$ cat src/rtl/pwm_duty_scheduler.sv
// rtl/pwm_duty_scheduler.sv - batched per-channel PWM duty commit on period TICK (soft ramp option: PWM_SOFT_RAMP_EN)
module pwm_duty_scheduler #(
    parameter int NCH = 4,
    parameter int DW  = 8,
    parameter int CHW = 2
) (
    input  logic              CLK,
    input  logic              RST,
    input  logic              TICK,
    input  logic              CMD_VALID,
    output logic              CMD_READY,
    input  logic [CHW-1:0]    CMD_CH,
    input  logic [DW-1:0]     CMD_DUTY,
    output logic [NCH*DW-1:0] DUTY,
    output logic              COMMIT,
    output logic              BUSY
);

    typedef enum logic [1:0] {
        IDLE    = 2'd0,
        PENDING = 2'd1,
        APPLY   = 2'd2
    } state_t;

    state_t         state;
    state_t         state_nxt;
    logic [DW-1:0]  shadow     [NCH];
    logic [DW-1:0]  target     [NCH];
    logic [DW-1:0]  target_nxt [NCH];
    logic [DW-1:0]  active     [NCH];
    logic [NCH-1:0] pend;
    logic           xfer;

    assign CMD_READY = !RST && (state != APPLY);
    assign xfer      = CMD_VALID && CMD_READY;
    assign COMMIT    = (state == APPLY);

    always_comb begin
        state_nxt = state;
        case (state)
            IDLE:    if (xfer) state_nxt = PENDING;
            PENDING: if (TICK) state_nxt = APPLY;
            APPLY:   state_nxt = IDLE;
            default: state_nxt = IDLE;
        endcase
    end

    // Only channels written since the last commit pick up their shadow.
    always_comb begin
        for (int k = 0; k < NCH; k++) begin
            target_nxt[k] = (COMMIT && pend[k]) ? shadow[k] : target[k];
        end
    end

    always_ff @(posedge CLK) begin
        if (RST) begin
            state <= IDLE;
            pend  <= '0;
            for (int k = 0; k < NCH; k++) begin
                shadow[k] <= '0;
                target[k] <= '0;
                active[k] <= '0;
            end
        end else begin
            state <= state_nxt;
            for (int k = 0; k < NCH; k++) begin
                target[k] <= target_nxt[k];
            end
            if (COMMIT) begin
                pend <= '0;
            end
            if (xfer) begin
                shadow[CMD_CH] <= CMD_DUTY;
                pend[CMD_CH]   <= 1'b1;
            end
`ifdef PWM_SOFT_RAMP_EN
            // One LSB per period toward target; equality stops the ramp, so it never overshoots.
            if (TICK) begin
                for (int k = 0; k < NCH; k++) begin
                    if (active[k] < target[k]) begin
                        active[k] <= active[k] + DW'(1);
                    end else if (active[k] > target[k]) begin
                        active[k] <= active[k] - DW'(1);
                    end
                end
            end
`else
            // Loading from the post-commit value lands new duty the cycle after COMMIT.
            for (int k = 0; k < NCH; k++) begin
                active[k] <= target_nxt[k];
            end
`endif
        end
    end

    always_comb begin
        DUTY = '0;
        BUSY = |pend;
        for (int k = 0; k < NCH; k++) begin
            DUTY[k*DW +: DW] = active[k];
            if (active[k] != target[k]) begin
                BUSY = 1'b1;
            end
        end
    end

endmodule
$ cat config.mk
export PLATFORM = asap7
export DESIGN_NAME = pwm_duty_scheduler
export DESIGN_NICKNAME = d
export VERILOG_FILES = /design/src/rtl/pwm_duty_scheduler.sv
export SDC_FILE = /design/constraint.sdc
export NUM_CORES = 1
export LEC_CHECK = 0
export ABC_AREA = 1
export BUFFER_PORTS_ARGS = -buffer_cell BUFx4_ASAP7_75t_R
export CORE_MARGIN = 2.5
export CORE_UTILIZATION = 36
export CORNER = TC
export CTS_CLUSTER_SIZE = 14
export DETAILED_ROUTE_END_ITERATION = 8
export HOLD_SLACK_MARGIN = 5.0
export PLACE_DENSITY = 0.54
export SYNTH_ARGS = -nofsm -noshare
export SYNTH_HDL_FRONTEND = slang
export SYNTH_SLANG_ARGS = --single-unit
$ cat constraint.sdc
# times in ps, capacitances in fF
create_clock -name CLK -period 560 [get_ports CLK]
set_input_delay 84 -clock CLK [delete_from_list [all_inputs] [get_ports CLK]]
set_output_delay 84 -clock CLK [all_outputs]
set_load 1 [all_outputs]
======== After elaboration in Yosys (flattened, before gate mapping) ========
Memory sizes are Yosys's and may differ from the RTL's.
Index checks and enable logic that the tools add are counted.
operators by class
  $lt $le $gt $ge ......................... 2
  eq/ne operators ......................... 9
  multiplexer cells ....................... 33
  bitwise operators ....................... 9
  reduce and logical (&&, ||, !) cells .... 12
operators by type and width
  operator                                                                              number
  8-bit two-way mux                                                                     13
  8-bit inequality test                                                                 4
  1-bit two-way mux                                                                     12
  4-bit two-way mux                                                                     3
  1-bit bitwise OR                                                                      8
  8-bit OR reduction                                                                    1
  1-bit logical AND                                                                     7
  2-bit two-way mux                                                                     3
  2-bit inequality test (second input constant)                                         3
  4-bit bitwise OR                                                                      1
  2-bit case mux with 2 select lines                                                    1
  4-bit OR reduction                                                                    1
  2-bit by 3-bit < comparator with 1-bit output (second input constant)                 1
  1-bit demux with 2-bit select                                                         1
  2-bit by 1-bit == test with 1-bit output (second input constant)                      1
  2-bit == test (second input constant)                                                 1
  2-bit by 1-bit greater-or-equal comparator with 1-bit output (second input constant)  1
  2-bit logical NOT                                                                     1
  2-bit AND reduction                                                                   1
  1-bit logical NOT                                                                     1
storage, ports and cells
  bits in registers ....................... 6
  memory bits (writable) .................. 96
  input bits .............................. 14
  output and inout bits ................... 35
  word-level logic and storage cells ...... 70
  memories ................................ 3
memory list
  name    words  bits a word  rd ports  clocked after Yosys merged registers in  wr ports  line  source
  active  4      8            4         0                                        4         30    logic [DW-1:0] active [NCH];
  shadow  4      8            4         0                                        4         27    logic [DW-1:0] shadow [NCH];
  target  4      8            4         0                                        4         28    logic [DW-1:0] target [NCH];

======== Logic depth before layout (Yosys ltp) ========
Gate-level depths: netlist of the first run.
  depth in word-level cells ............... 8
  depth in mapped cells ................... 7
  depth with buffers taken out ............ 5

======== Least setup slack after synthesis of the first run ========
Ideal clock, no wire load.
  path type ............................... input port to flip-flop
  start ................................... input port RST
  end ..................................... memory shadow[1][0]
  setup time .............................. 20.2 ps
  arrival ................................. 230.9 ps
  path slack .............................. 308.9 ps
  stages .................................. 7
  path buffers ............................ 2
  path through ............................ BUFx6f > INVx5 > OAI21x1 > NOR2x2 > BUFx6f > NAND2x2 > OAI22x1
RTL lines
  what             line  source
  start, declared  8     input logic RST,
  end, declared    27

======== Worst setup path after layout of the first run ========
  start ................................... input port RST
  end ..................................... output port CMD_READY
between the ends
  longest elaborated chain between the ends .. 2
RTL lines
  what               line  source
  1-bit logical NOT  34    assign CMD_READY = !RST && (state != APPLY);
  1-bit logical AND  34
  end, declared      11    output logic CMD_READY,
No other way between the ends.

==> results list, run 1 <==
- Arrival time worst endpoint: 268 ps
* Number of iterations in the first detailed-routing pass: 2
- Once the floorplan was initialized, standard cells occupied 36.9% of the core.
- Largest stage delay, worst path: 76 ps
- Total area of multi-input combinational cells: 19.4 µm²
- In this run the core area contains 40 standard-cell rows.
- Dividing total power by cell area gives a power density of 5390 nW/µm².
* First-pass GRT wire length: 1280 µm
* Synth warn: 1
* Die Wd: 16.0 µm
- At the end of the flow, the number of nets in the layout was 357.
- Internal: 206 µW
* Cell Area, Placed: 49.7 µm²
- Headroom to the max-slew limit came out at 51.3%.
- After detailed routing, the wire length on M2 is 343 µm.
* Sinks on the clock net: 70
* Total overflow reported by the global router: 0
* Number of synthesized register bits: 70
- CTS HTree Levels: 3
- Net switching power figure: 69.4 µW
- Across the VDD grid, the largest voltage drop is 0.00171 V.
* Most used cell along the critical path: BUFx4_ASAP7_75t_R
* Max Clock Skew: 3.26 ps
- In this run the worst path has a maximum fanout of 39.
- Transition time at the pin with the least slew margin: 156 ps
* Global-route usage over all layers: 3.91%
- The synthesized design spends more area on one cell type than any other, namely DFFHQNx1_ASAP7_75t_R.
- Core area: 118 µm²
* Detail Placement HPWL: 581 µm
- The final route contains 2,545 vias.
* Start-to-end type of the worst setup path: input port to primary output
- Cell area after layout: 51.1 µm²
* Clock Path Buffers: 2
* Final-report setup violation count: 0
- Mapped cell area: 43.7 µm²
- Number of filler cells placed in the layout: 631
- Cell chain of the critical path: BUFx4 > BUFx3 > AOI21x1 > BUFx4
- Hold buffer count at cts: 0
- Run status: finished clean
* Post-CTS setup repair buffer count: 0
- Pwr Total: 275 µW
- Buffers inserted during clock tree synthesis total 9.
- Area contributors post-synth: DFFHQNx1_ASAP7_75t_R 47%, AOI21x1_ASAP7_75t_R 9.4%, OA21x2_ASAP7_75t_R 5.8%
* PostCTS Resize Cnt: 0
* Max stage delay cell, worst path: BUFx3_ASAP7_75t_R
- For the worst-skew pair, the clock arrives at the later sink with an insertion delay of 61 ps.
- The number of pins with negative max-slew slack in the final report is 0.
* Fmax: 2840 MHz
- Fraction of registers with async set or reset after synthesis: 0%
* Unrepaired setup endpoints after global routing: no
* CTS tree: done
- RD Place Congestion: 0.524
* Data required time of the critical path: 476 ps
- Count of buffers from port buffering: 48
- Number of nets produced by synthesis: 310
* Area of all sequential standard cells: 20.4 µm²
* Gate count of the mapped netlist: 296
* Category of cells accounting for the largest share of critical-path delay: buffers and inverters
* Wire length reported by the detailed router: 793 µm
- Clock root buffer: BUFx4_ASAP7_75t_R
- Final Hold Vio Count: 0
- For this run, the leading register cell type out of synthesis is DFFHQNx1_ASAP7_75t_R.
- Mean Syn Cell Area: 0.147 µm²
* Routed M3 length: 319 µm
- Final Critical Period: 352 ps
* I/O pin count: 49
* Maximum number of pins on one net before global-route repair: 40
* DRC marker count from the first detailed-route iteration: 19
* Antenna Nets Post-Route: 0
- For this design the static power due to leakage is 44.8 nW.
- After detailed routing, the average wire length per cell comes to 1.86 µm.
- Max-cap violations: 0
- In the final timing run, aggregate negative setup slack is 0 ps.
- Count of buffering cells on the critical path with inverters included: 3
- STA classifies the critical path startpoint as an input port.
- Type of element capturing the critical path: primary output
- Fraction of power consumed by the clock network: 32.6%
- Fraction of layout instances using a drive strength above 1: 30.3%
* Net Sw Frac: 25.2%
* CTS clock-pin slew for the worst setup and hold paths: 21 ps
* Least setup slack across all paths after layout: 208 ps
* Vias/cell: 5.97
- In this run the vertical extent of the chip is 16.0 µm.
* Unique masters post-synth: 25
* Seq pwr share: 57.0%
- Detail Route M4 WL: 99 µm
- Class of the worst hold path: input port to flop
* Proportion of netlist area held by the largest area contributor: 46.8%
- Fraction of the cycle the final worst path needs: 62.8%
- Sequential share of the synthesized area: 46.8%
- Hold slack: 47.8 ps
* Total Die Area: 256 µm²
- From synthesis to final layout, the design area changed by 17.0%.
- Post-place setup slack: 207 ps
- The number of global-route vias before repair is 2,440.
- After detailed routing, the number of remaining DRC violations is 0.
* Combinational Power Share: 10.4%
- Total inserted antenna cells: 0
routing by layer:
layer	global-route usage [%]	share of wire, %
M7	0	0
M5	1.59	3.8
M6	0	0
M4	2.94	12
M2	8.58	43
M3	6.29	40
cells in the final DEF, fill, tap and decap left out:
| cell | instances |
|---|---|
| NAND3x1_ASAP7_75t_R | 9 |
| NAND2x2_ASAP7_75t_R | 3 |
| INVx3_ASAP7_75t_R | 3 |
| OR3x1_ASAP7_75t_R | 2 |
| BUFx10_ASAP7_75t_R | 1 |
| INVx1_ASAP7_75t_R | 53 |
| OR4x1_ASAP7_75t_R | 1 |
| NOR3x1_ASAP7_75t_R | 8 |
| AO22x1_ASAP7_75t_R | 1 |
| AOI211x1_ASAP7_75t_R | 7 |
| AOI21x1_ASAP7_75t_R | 35 |
| OAI21x1_ASAP7_75t_R | 12 |
| BUFx3_ASAP7_75t_R | 1 |
| BUFx4_ASAP7_75t_R | 57 |
| OA21x2_ASAP7_75t_R | 25 |
| AND4x1_ASAP7_75t_R | 1 |
| AO31x2_ASAP7_75t_R | 4 |
| NOR2x2_ASAP7_75t_R | 5 |
| NOR2x1_ASAP7_75t_R | 25 |
| DFFHQNx1_ASAP7_75t_R | 70 |
| OAI22x1_ASAP7_75t_R | 16 |
| AND2x2_ASAP7_75t_R | 2 |
| INVx5_ASAP7_75t_R | 1 |
| BUFx2_ASAP7_75t_R | 3 |
| NAND2x1_ASAP7_75t_R | 1 |
cell type report:
cell class	count	area share, %
inverter	56	5.02
clock buffer	13	2.63
sequential	70	40.0
multi-input combinational	157	37.9
timing repair buffer	49	9.76
tap	80	4.57
clock inverter	1	0.143
metrics by stage:
stage	cells	utilization [%]
2_1_floorplan	296	-
3_3_place_gp	412	42.0
3_5_place_dp	412	42.0
4_1_cts	426	43.2
5_1_grt	426	43.2
6_report	426	43.2
sequential cells by signal, indices dropped and copies added (netlist names):
| register | count |
|---|---|
| shadow | 32 |
| active | 21 |
| target | 11 |
| pend | 4 |
| state | 2 |
worst paths after layout:
kind | from | to | slack [ps] | cells past startpoint
worst max-delay path | RST | CMD_READY | 208 | 4
worst min-delay path | TICK | state[1]$_SDFFE_PP0P_ | 48 | 2
worst max register to register | state[0]$_SDFFE_PP0P_ | pend[0]$_SDFF_PP0_ | 219 | 5
worst min register to register | shadow[0][3]$_SDFFCE_PN0P_ | shadow[0][3]$_SDFFCE_PN0P_ | 54 | 1
synthesized netlist by cell type, types with 2 or more instances:
| cell | count |
|---|---|
| DFFHQNx1_ASAP7_75t_R | 70 |
| AND2x2_ASAP7_75t_R | 2 |
| AOI21x1_ASAP7_75t_R | 35 |
| AOI211x1_ASAP7_75t_R | 7 |
| NOR2x1_ASAP7_75t_R | 25 |
| NOR3x1_ASAP7_75t_R | 8 |
| BUFx2_ASAP7_75t_R | 2 |
| OAI21x1_ASAP7_75t_R | 12 |
| OA21x2_ASAP7_75t_R | 25 |
| BUFx6f_ASAP7_75t_R | 3 |
| OAI22x1_ASAP7_75t_R | 16 |
| INVx3_ASAP7_75t_R | 2 |
| NAND3x1_ASAP7_75t_R | 9 |
| BUFx3_ASAP7_75t_R | 7 |
| OR3x1_ASAP7_75t_R | 2 |
| AO31x2_ASAP7_75t_R | 4 |
| INVx1_ASAP7_75t_R | 53 |
| NAND2x2_ASAP7_75t_R | 3 |
| NOR2x2_ASAP7_75t_R | 5 |
cell families after synthesis:
kind of cell	count (synthesis)	share of synthesized area [%]
flip-flops	70	46.8
AO/OA/AOI/OAI	100	29.0
buffers and inverters	69	8.85
AND/OR/NAND/NOR	57	15.4
power groups by stage:
| stage | Sequential (mW) | Clock, mW | Combinational [mW] |
|---|---|---|---|
| 3_5_place_dp | 0.163 | 0 | 0.0289 |
| 5_1_grt | 0.157 | 0.0969 | 0.0305 |
| 3_3_place_gp | 0.163 | 0 | 0.0289 |
| 6_report | 0.157 | 0.0898 | 0.0285 |
| 2_1_floorplan | 0.163 | 0 | 0.0229 |
| 4_1_cts | 0.157 | 0.0923 | 0.0290 |
No activity file was read; power rests on OpenSTA's default activity.
==> run 2, diff against run 1 <==
--- a/config.mk
+++ b/config.mk
@@ -5,7 +5,7 @@
 export SDC_FILE = /design/constraint.sdc
 export NUM_CORES = 1
 export LEC_CHECK = 0
-export ABC_AREA = 1
+export ABC_AREA = 0
 export BUFFER_PORTS_ARGS = -buffer_cell BUFx4_ASAP7_75t_R
 export CORE_MARGIN = 2.5
 export CORE_UTILIZATION = 36
@@ -13,7 +13,7 @@
 export CTS_CLUSTER_SIZE = 14
 export DETAILED_ROUTE_END_ITERATION = 8
 export HOLD_SLACK_MARGIN = 5.0
-export PLACE_DENSITY = 0.54
+export PLACE_DENSITY = 0.56
 export SYNTH_ARGS = -nofsm -noshare
 export SYNTH_HDL_FRONTEND = slang
 export SYNTH_SLANG_ARGS = --single-unit
==> constraint.sdc (replaced) <==
# times in ps, capacitances in fF
create_clock -name CLK -period 290 [get_ports CLK]
set_input_delay 43.5 -clock CLK [delete_from_list [all_inputs] [get_ports CLK]]
set_output_delay 43.5 -clock CLK [all_outputs]
set_load 1 [all_outputs]
==> results list, run 2 <==
* Run status: finished clean
* Routing usage on M3: 7.10%
- In this run the clock root is driven by a BUFx4_ASAP7_75t_R.
- Synth warn: 1
- In the routed design, unresolved DRC markers number 0.
- Detail Placement HPWL: 607 µm
- After layout, the worst setup slack is 11.8 ps.
- I/O pin count: 49
- When the netlist entered floorplanning its net count stood at 330.
- Largest regs: shadow: 32 flops, active: 21 flops, target: 11 flops
* Via count of the first global-routing pass: 2,489
- Before antenna repair, the detailed router went through 2 iterations.
* Core area: 114 µm²
- Worst slew margin relative to its limit: 55.7%
* CTS tree: done
- For this run, the total global-route usage over all layers was measured as 4.18%.
- For the worst setup path, the data required time is 247 ps.
- CP Max Fanout: 6
* Fraction of registers with async set or reset after synthesis: 0%
- Vias/cell: 6.04
* Most common library cell in the layout ignoring fill and taps: DFFHQNx1_ASAP7_75t_R
- Setup total negative slack: 0 ps
- Commonest cells after routing, fill and taps aside: 70 x DFFHQNx1_ASAP7_75t_R, 57 x BUFx4_ASAP7_75t_R, 41 x INVx1_ASAP7_75t_R
* Wire length reported by the detailed router: 848 µm
* Number of synthesized register bits: 70
- Unique masters post-synth: 19
- At the end of routability-driven placement, the weighted congestion stood at 0.518.
* Combinational Power Share: 8.3%
- In this run the core area contains 39 standard-cell rows.
- In this run the remaining antenna-violating nets after routing total 0.
- The worst setup path is of the flop to primary output kind.
- Walking the worst path, the cells encountered are BUFx3 > INVx2 > AO21x2 > INVx1 > BUFx4.
* Number of buffers inserted during clock tree synthesis: 9
- The analysis attributes to net switching a power of 122 µW.
- In the final routing, the length of wire on M2 measures 371 µm.
* Routed len/inst: 1.89 µm
- Setup violations remaining at the end of the flow were counted as 0.
* Proportion of netlist area held by the largest area contributor: 47.9%
* Class of the worst hold path: input port to flop
* Peak-usage layer in the global routing report: M2
- First-pass GRT wire length: 1310 µm
- STA classifies the critical path endpoint as a primary output.
* Final Critical Period: 278 ps
- Max-cap violations: 0
- The largest single stage delay on the critical path is 57 ps.
- Number of nets at the end of the flow: 380
- Total inserted antenna cells: 0
- STA classifies the critical path startpoint as a flop.
* Leakage: 51.7 nW
- Global routing consumed, on the M4 layer, 1.71% of the routing resources.
- Sequential share of the synthesized area: 47.9%
- The clock arrives with 3.50 ps of skew.
* Worst-skew pair later-pin latency: 62 ps
- The detailed router placed 2,707 vias in this run.
- The number of placed instances, taps included, is 432.
- DFFHQNx1_ASAP7_75t_R takes more of the synthesized area than any other cell.
- Internal: 401 µW
* Largest register by flop count: shadow
* Most numerous cell types in the synthesized netlist: 70 x DFFHQNx1_ASAP7_75t_R, 41 x INVx1_ASAP7_75t_R, 37 x AND3x1_ASAP7_75t_R, 34 x NOR2x1_ASAP7_75t_R, 34 x OA211x2_ASAP7_75t_R
- Fraction of the cycle the final worst path needs: 95.9%
- At the pin with the least slew margin, the transition time is 142 ps.
- Count of buffers from port buffering: 48
- Area Overhead vs Synth: 17.2%
* Unrepaired setup endpoints after global routing: no
- Arrival time worst endpoint: 235 ps
* Max stage delay cell, worst path: DFFHQNx1_ASAP7_75t_R
* Mapped cell area: 42.6 µm²
- Fmax: 3590 MHz
* Detail Route M4 WL: 66 µm
- Final count of pins violating max slew: 0
* Sinks on the clock net: 70
- The number of buffers and inverters on the critical path is 4.
- The clock passes through at most 2 buffers.
- For this run, the number of standard cells in the final layout without fillers is 448.
* Die Wd: 15.9 µm
- Fraction of layout instances using a drive strength above 1: 40.0%
- Yosys instantiated no cell more often than DFFHQNx1_ASAP7_75t_R.
- Wire segments on M3 add up to 361 µm in the final route.
* Post-CTS setup repair buffer count: 0
- Entering global routing, the biggest net connects 35 pins.
- CTS clock-pin slew for the worst setup and hold paths: 22 ps
- Dividing the synthesized area by the synthesized cell count gives 0.135 µm².
- Total Die Area: 252 µm²
- Total overflow reported by the global router: 0
- Synthesis produced a netlist whose cell count is 316.
- CTS HTree Levels: 3
- Once layout is complete, the utilization of the core stands at 43.9%.
- Predominant post-synthesis flop cell: DFFHQNx1_ASAP7_75t_R
- Seq pwr share: 57.1%
- In this run, the clock network consumes 34.6% of the power.
- Net switching is 23.4% of the power.
- M2 demand-to-capacity share in global routing: 9.57%
* Number of flip-flops under the largest register name: 32
- Initial Util: 37.4%
- The total count of hold-check failures in the final report was 0.
* PD cells: 10,500 nW/µm²
- Post-place setup slack: 44.1 ps
- The worst-case IR drop observed on VDD is 0.00337 V.
- Area contributors post-synth: DFFHQNx1_ASAP7_75t_R 48%, OA211x2_ASAP7_75t_R 9.3%, AND3x1_ASAP7_75t_R 7.6%
- DRC marker count from the first detailed-route iteration: 30
- The die is 15.9 µm tall.
- Grouping stages by cell kind, the critical path spends the most delay in buffers and inverters.
## run 2: worst paths after layout
kind,from,to,slack [ps],depth (start not counted)
setup / recovery,state[1]$_SDFFE_PP0P_,CMD_READY,12,5
hold / removal,CMD_VALID,state[0]$_SDFFE_PP0P_,13,2
setup reg to reg,state[0]$_SDFFE_PP0P_,shadow[2][5]$_SDFFCE_PN0P_,42,5
hold reg to reg,pend[1]$_SDFF_PP0_,pend[1]$_SDFF_PP0_,57,1
## run 2: layout make-up
class | instances | area [µm²]
clock buffer | 15 | 1.53
inverter | 43 | 1.94
sequential | 70 | 20.4
multi-input combinational | 184 | 17.9
timing repair buffer | 58 | 5.82
fill | 602 | 63.8
tap | 78 | 2.27
## run 2: repair_timing
action                     4_1_cts  5_1_grt
hold buffers                     1        0
resized for setup                0        1
hold endpoints to repair         1        0
setup endpoints to repair        0        1
## run 2: metrics by stage
stage               hold slack (ps)  area, µm²  power, mW
finish                         13.3       49.9      0.523
global route                   9.22       49.9      0.538
CTS                            10.7       49.9      0.528
detailed placement             56.2       48.3      0.354
global placement               55.6       48.3      0.354
floorplan                      47.6       42.6      0.344
## run 2: kinds of logic after synthesis
family          Yosys count  synth area share, %
buf+inv                  62                 10.0
simple gates            110                 23.1
flops                    70                 47.9
compound gates           74                 18.9
## run 2: layer usage
metal	share of wire [%]	vias up
M7	0	-
M6	0	0
M5	5.7	0
M4	7.8	41
M3	43	97
M2	44	1432
M1	-	1137
## run 2: power groups by stage
stage	logic, mW	clock network (mW)	registers, mW
2_1_floorplan	0.0329	0	0.311
3_3_place_gp	0.0432	0	0.311
3_5_place_dp	0.0434	0	0.311
4_1_cts	0.0439	0.185	0.299
5_1_grt	0.0458	0.193	0.299
6_report	0.0433	0.181	0.299
==> run 3, diff against run 2 <==
--- a/config.mk
+++ b/config.mk
@@ -14,6 +14,7 @@
 export DETAILED_ROUTE_END_ITERATION = 8
 export HOLD_SLACK_MARGIN = 5.0
 export PLACE_DENSITY = 0.56
+export RECOVER_POWER = 100
 export SYNTH_ARGS = -nofsm -noshare
 export SYNTH_HDL_FRONTEND = slang
 export SYNTH_SLANG_ARGS = --single-unit
==> results list, run 3 (same netlist as run 2, synthesis figures left out) <==
- The register with the most flip-flops in the layout has 32 of them.
* Max Clock Skew: 3.41 ps
- The die covers 252 µm².
- For this configuration, the core starts out at a cell density of 37.4%.
* Run status: finished clean
- Of the available clock period, the critical path in the final layout requires 95.9%.
- Dividing total power by cell area gives a power density of 10,500 nW/µm².
* Core area: 114 µm²
- Number of iterations in the first detailed-routing pass: 2
* Largest regs: shadow: 32 flops, active: 21 flops, target: 11 flops
- DRC marker count from the first detailed-route iteration: 26
- Max-cap violations: 0
* Sinks on the clock net: 70
- Entering global routing, the biggest net connects 35 pins.
* Global-route usage over all layers: 4.18%
* Final-report setup violation count: 0
* Detail Placement HPWL: 607 µm
* Vias/cell: 6.01
- CTS clock-pin slew for the worst setup and hold paths: 22 ps
- Total overflow reported by the global router: 0
- Of the cells placed in the final design, the portion with a size suffix greater than 1 is 39.2%.
- Largest stage delay, worst path: 57 ps
* Routed len/inst: 1.89 µm
- After layout, the minimum clock period comes to 278 ps.
* Via count: 2,691
- During placement, the flow inserted port buffers numbering 48.
- Arrival time worst endpoint: 235 ps
* CTS HTree Levels: 3
- Worst slew margin relative to its limit: 55.4%
- The slowest stage of the critical path belongs to the cell DFFHQNx1_ASAP7_75t_R.
- Static timing analysis puts the maximum clock frequency at 3600 MHz.
- Number of filler cells placed in the layout: 604
* Height of the die: 15.9 µm
- Data required time of the critical path: 247 ps
- In this run the worst path has a maximum fanout of 6.
- Via count of the first global-routing pass: 2,489
- Largest register by flop count: shadow
* Number of buffers inserted during clock tree synthesis: 9
- Antenna Nets Post-Route: 0
* I/O pin count: 49
- After detailed routing, the number of remaining DRC violations is 0.
- Commonest cells after routing, fill and taps aside: 70 x DFFHQNx1_ASAP7_75t_R, 57 x BUFx4_ASAP7_75t_R, 41 x INVx1_ASAP7_75t_R
- Total inserted antenna cells: 0
* Count of placed standard cells including taps: 432
* Setup total negative slack: 0 ps
- Setup repair after global routing left no endpoint under its margin.
- The tree is rooted in a BUFx4_ASAP7_75t_R.
- Relative to the synthesized area, the layout overhead comes to 16.4%.
- The tightest min-delay check is of the input port to flop type.
* Type of origin of the critical path: flop
* Die Wd: 15.9 µm
- At the end of routability-driven placement, the weighted congestion stood at 0.518.
* Pwr Total: 522 µW
- The multi-input combinational cells in the finished layout cover a total of 17.7 µm².
* Number of nets at the end of the flow: 380
* Final Hold Vio Count: 0
- Final count of pins violating max slew: 0
* Type of element capturing the critical path: primary output
- CTS tree: done
- Summed over all layers, the routed wires come to 846 µm.
- Registers take 20.4 µm².
* Cell chain of the critical path: BUFx3 > INVx2 > AO21x2 > INVx1 > BUFx4
- Leakage: 51.0 nW
* Number of core rows: 39
* First-pass GRT wire length: 1310 µm
- Post-route insts no fill: 448
- For the pin with the worst max-slew slack, the measured transition is 143 ps.
- The longest clock path from root to sink contains 2 buffers.
- Worst-skew pair later-pin latency: 62 ps
- Start-to-end type of the worst setup path: flop to primary output
* IR drop worst, VDD: 0.00336 V
- Most common library cell in the layout ignoring fill and taps: DFFHQNx1_ASAP7_75t_R
==> run 3: cell count changes in the layout (fill, tap and decap cells not counted) <==
cell                 previous run  this run
BUFx2_ASAP7_75t_R               3         8
BUFx6f_ASAP7_75t_R              1         0
BUFx3_ASAP7_75t_R               8         4
NAND2x1_ASAP7_75t_R            32        35
NAND2x2_ASAP7_75t_R             3         0
==> run 3: routing by layer <==
metal  track usage [%]  up-vias  wire (µm)
M1                   -     1137          -
M2                9.57     1420        375
M3                7.10       93        359
M4                1.71       41         62
M5                2.27        0         48
M6                   0        0          0
M7                   0        -          0
==> run 3: per-stage QoR <==
stage / hold slack, ps / setup WS, ps / instance area [µm²] / utilization [%]
after floorplan: 47.6 / 58.6 / 42.6 / -
after global placement: 55.6 / 47.1 / 48.3 / 42.4
after detailed placement: 56.2 / 44.1 / 48.3 / 42.4
after CTS: 10.7 / 0.627 / 49.9 / 43.8
after global routing: 9.22 / 1.00 / 49.6 / 43.6
final: 13.5 / 12.0 / 49.6 / 43.6
==> run 3: final timing paths <==
kind                         startpoint                    endpoint  slack, ps  depth (start not counted)
setup / recovery  state[1]$_SDFFE_PP0P_                   CMD_READY         12                          5
hold / removal                CMD_VALID       state[0]$_SDFFE_PP0P_         14                          2
setup reg to reg  state[0]$_SDFFE_PP0P_  shadow[2][5]$_SDFFCE_PN0P_         28                          5
hold reg to reg      pend[1]$_SDFF_PP0_          pend[1]$_SDFF_PP0_         57                          1
==> run 3: timing repair <==
item / 4_1_cts / 5_1_grt
resized for setup: 0 / 1
endpoints found under the setup margin: 0 / 1
setup buffers: 0 / 0
hold buffers: 1 / 0
endpoints found under the hold margin: 1 / 0
==> run 3: cell type report <==
| cell class | instances | share of cell area, % |
|---|---|---|
| tap | 78 | 4.59 |
| multi-input combinational | 184 | 35.8 |
| sequential | 70 | 41.2 |
| clock buffer | 15 | 3.09 |
| timing repair buffer | 58 | 11.5 |
| inverter | 43 | 3.91 |
==> run 3: where the power goes <==
group          switching [mW]  total [mW]  internal (mW)
clock network          0.0935       0.181         0.0875
registers             0.00498       0.299          0.294
logic                  0.0231      0.0423         0.0192
==> run 3: worst max-delay path, delay by kind of cell (launching register included) <==
family / cells / cell delay (ps)
buf+inv: 4 / 81
flops: 1 / 57
compound gates: 1 / 34
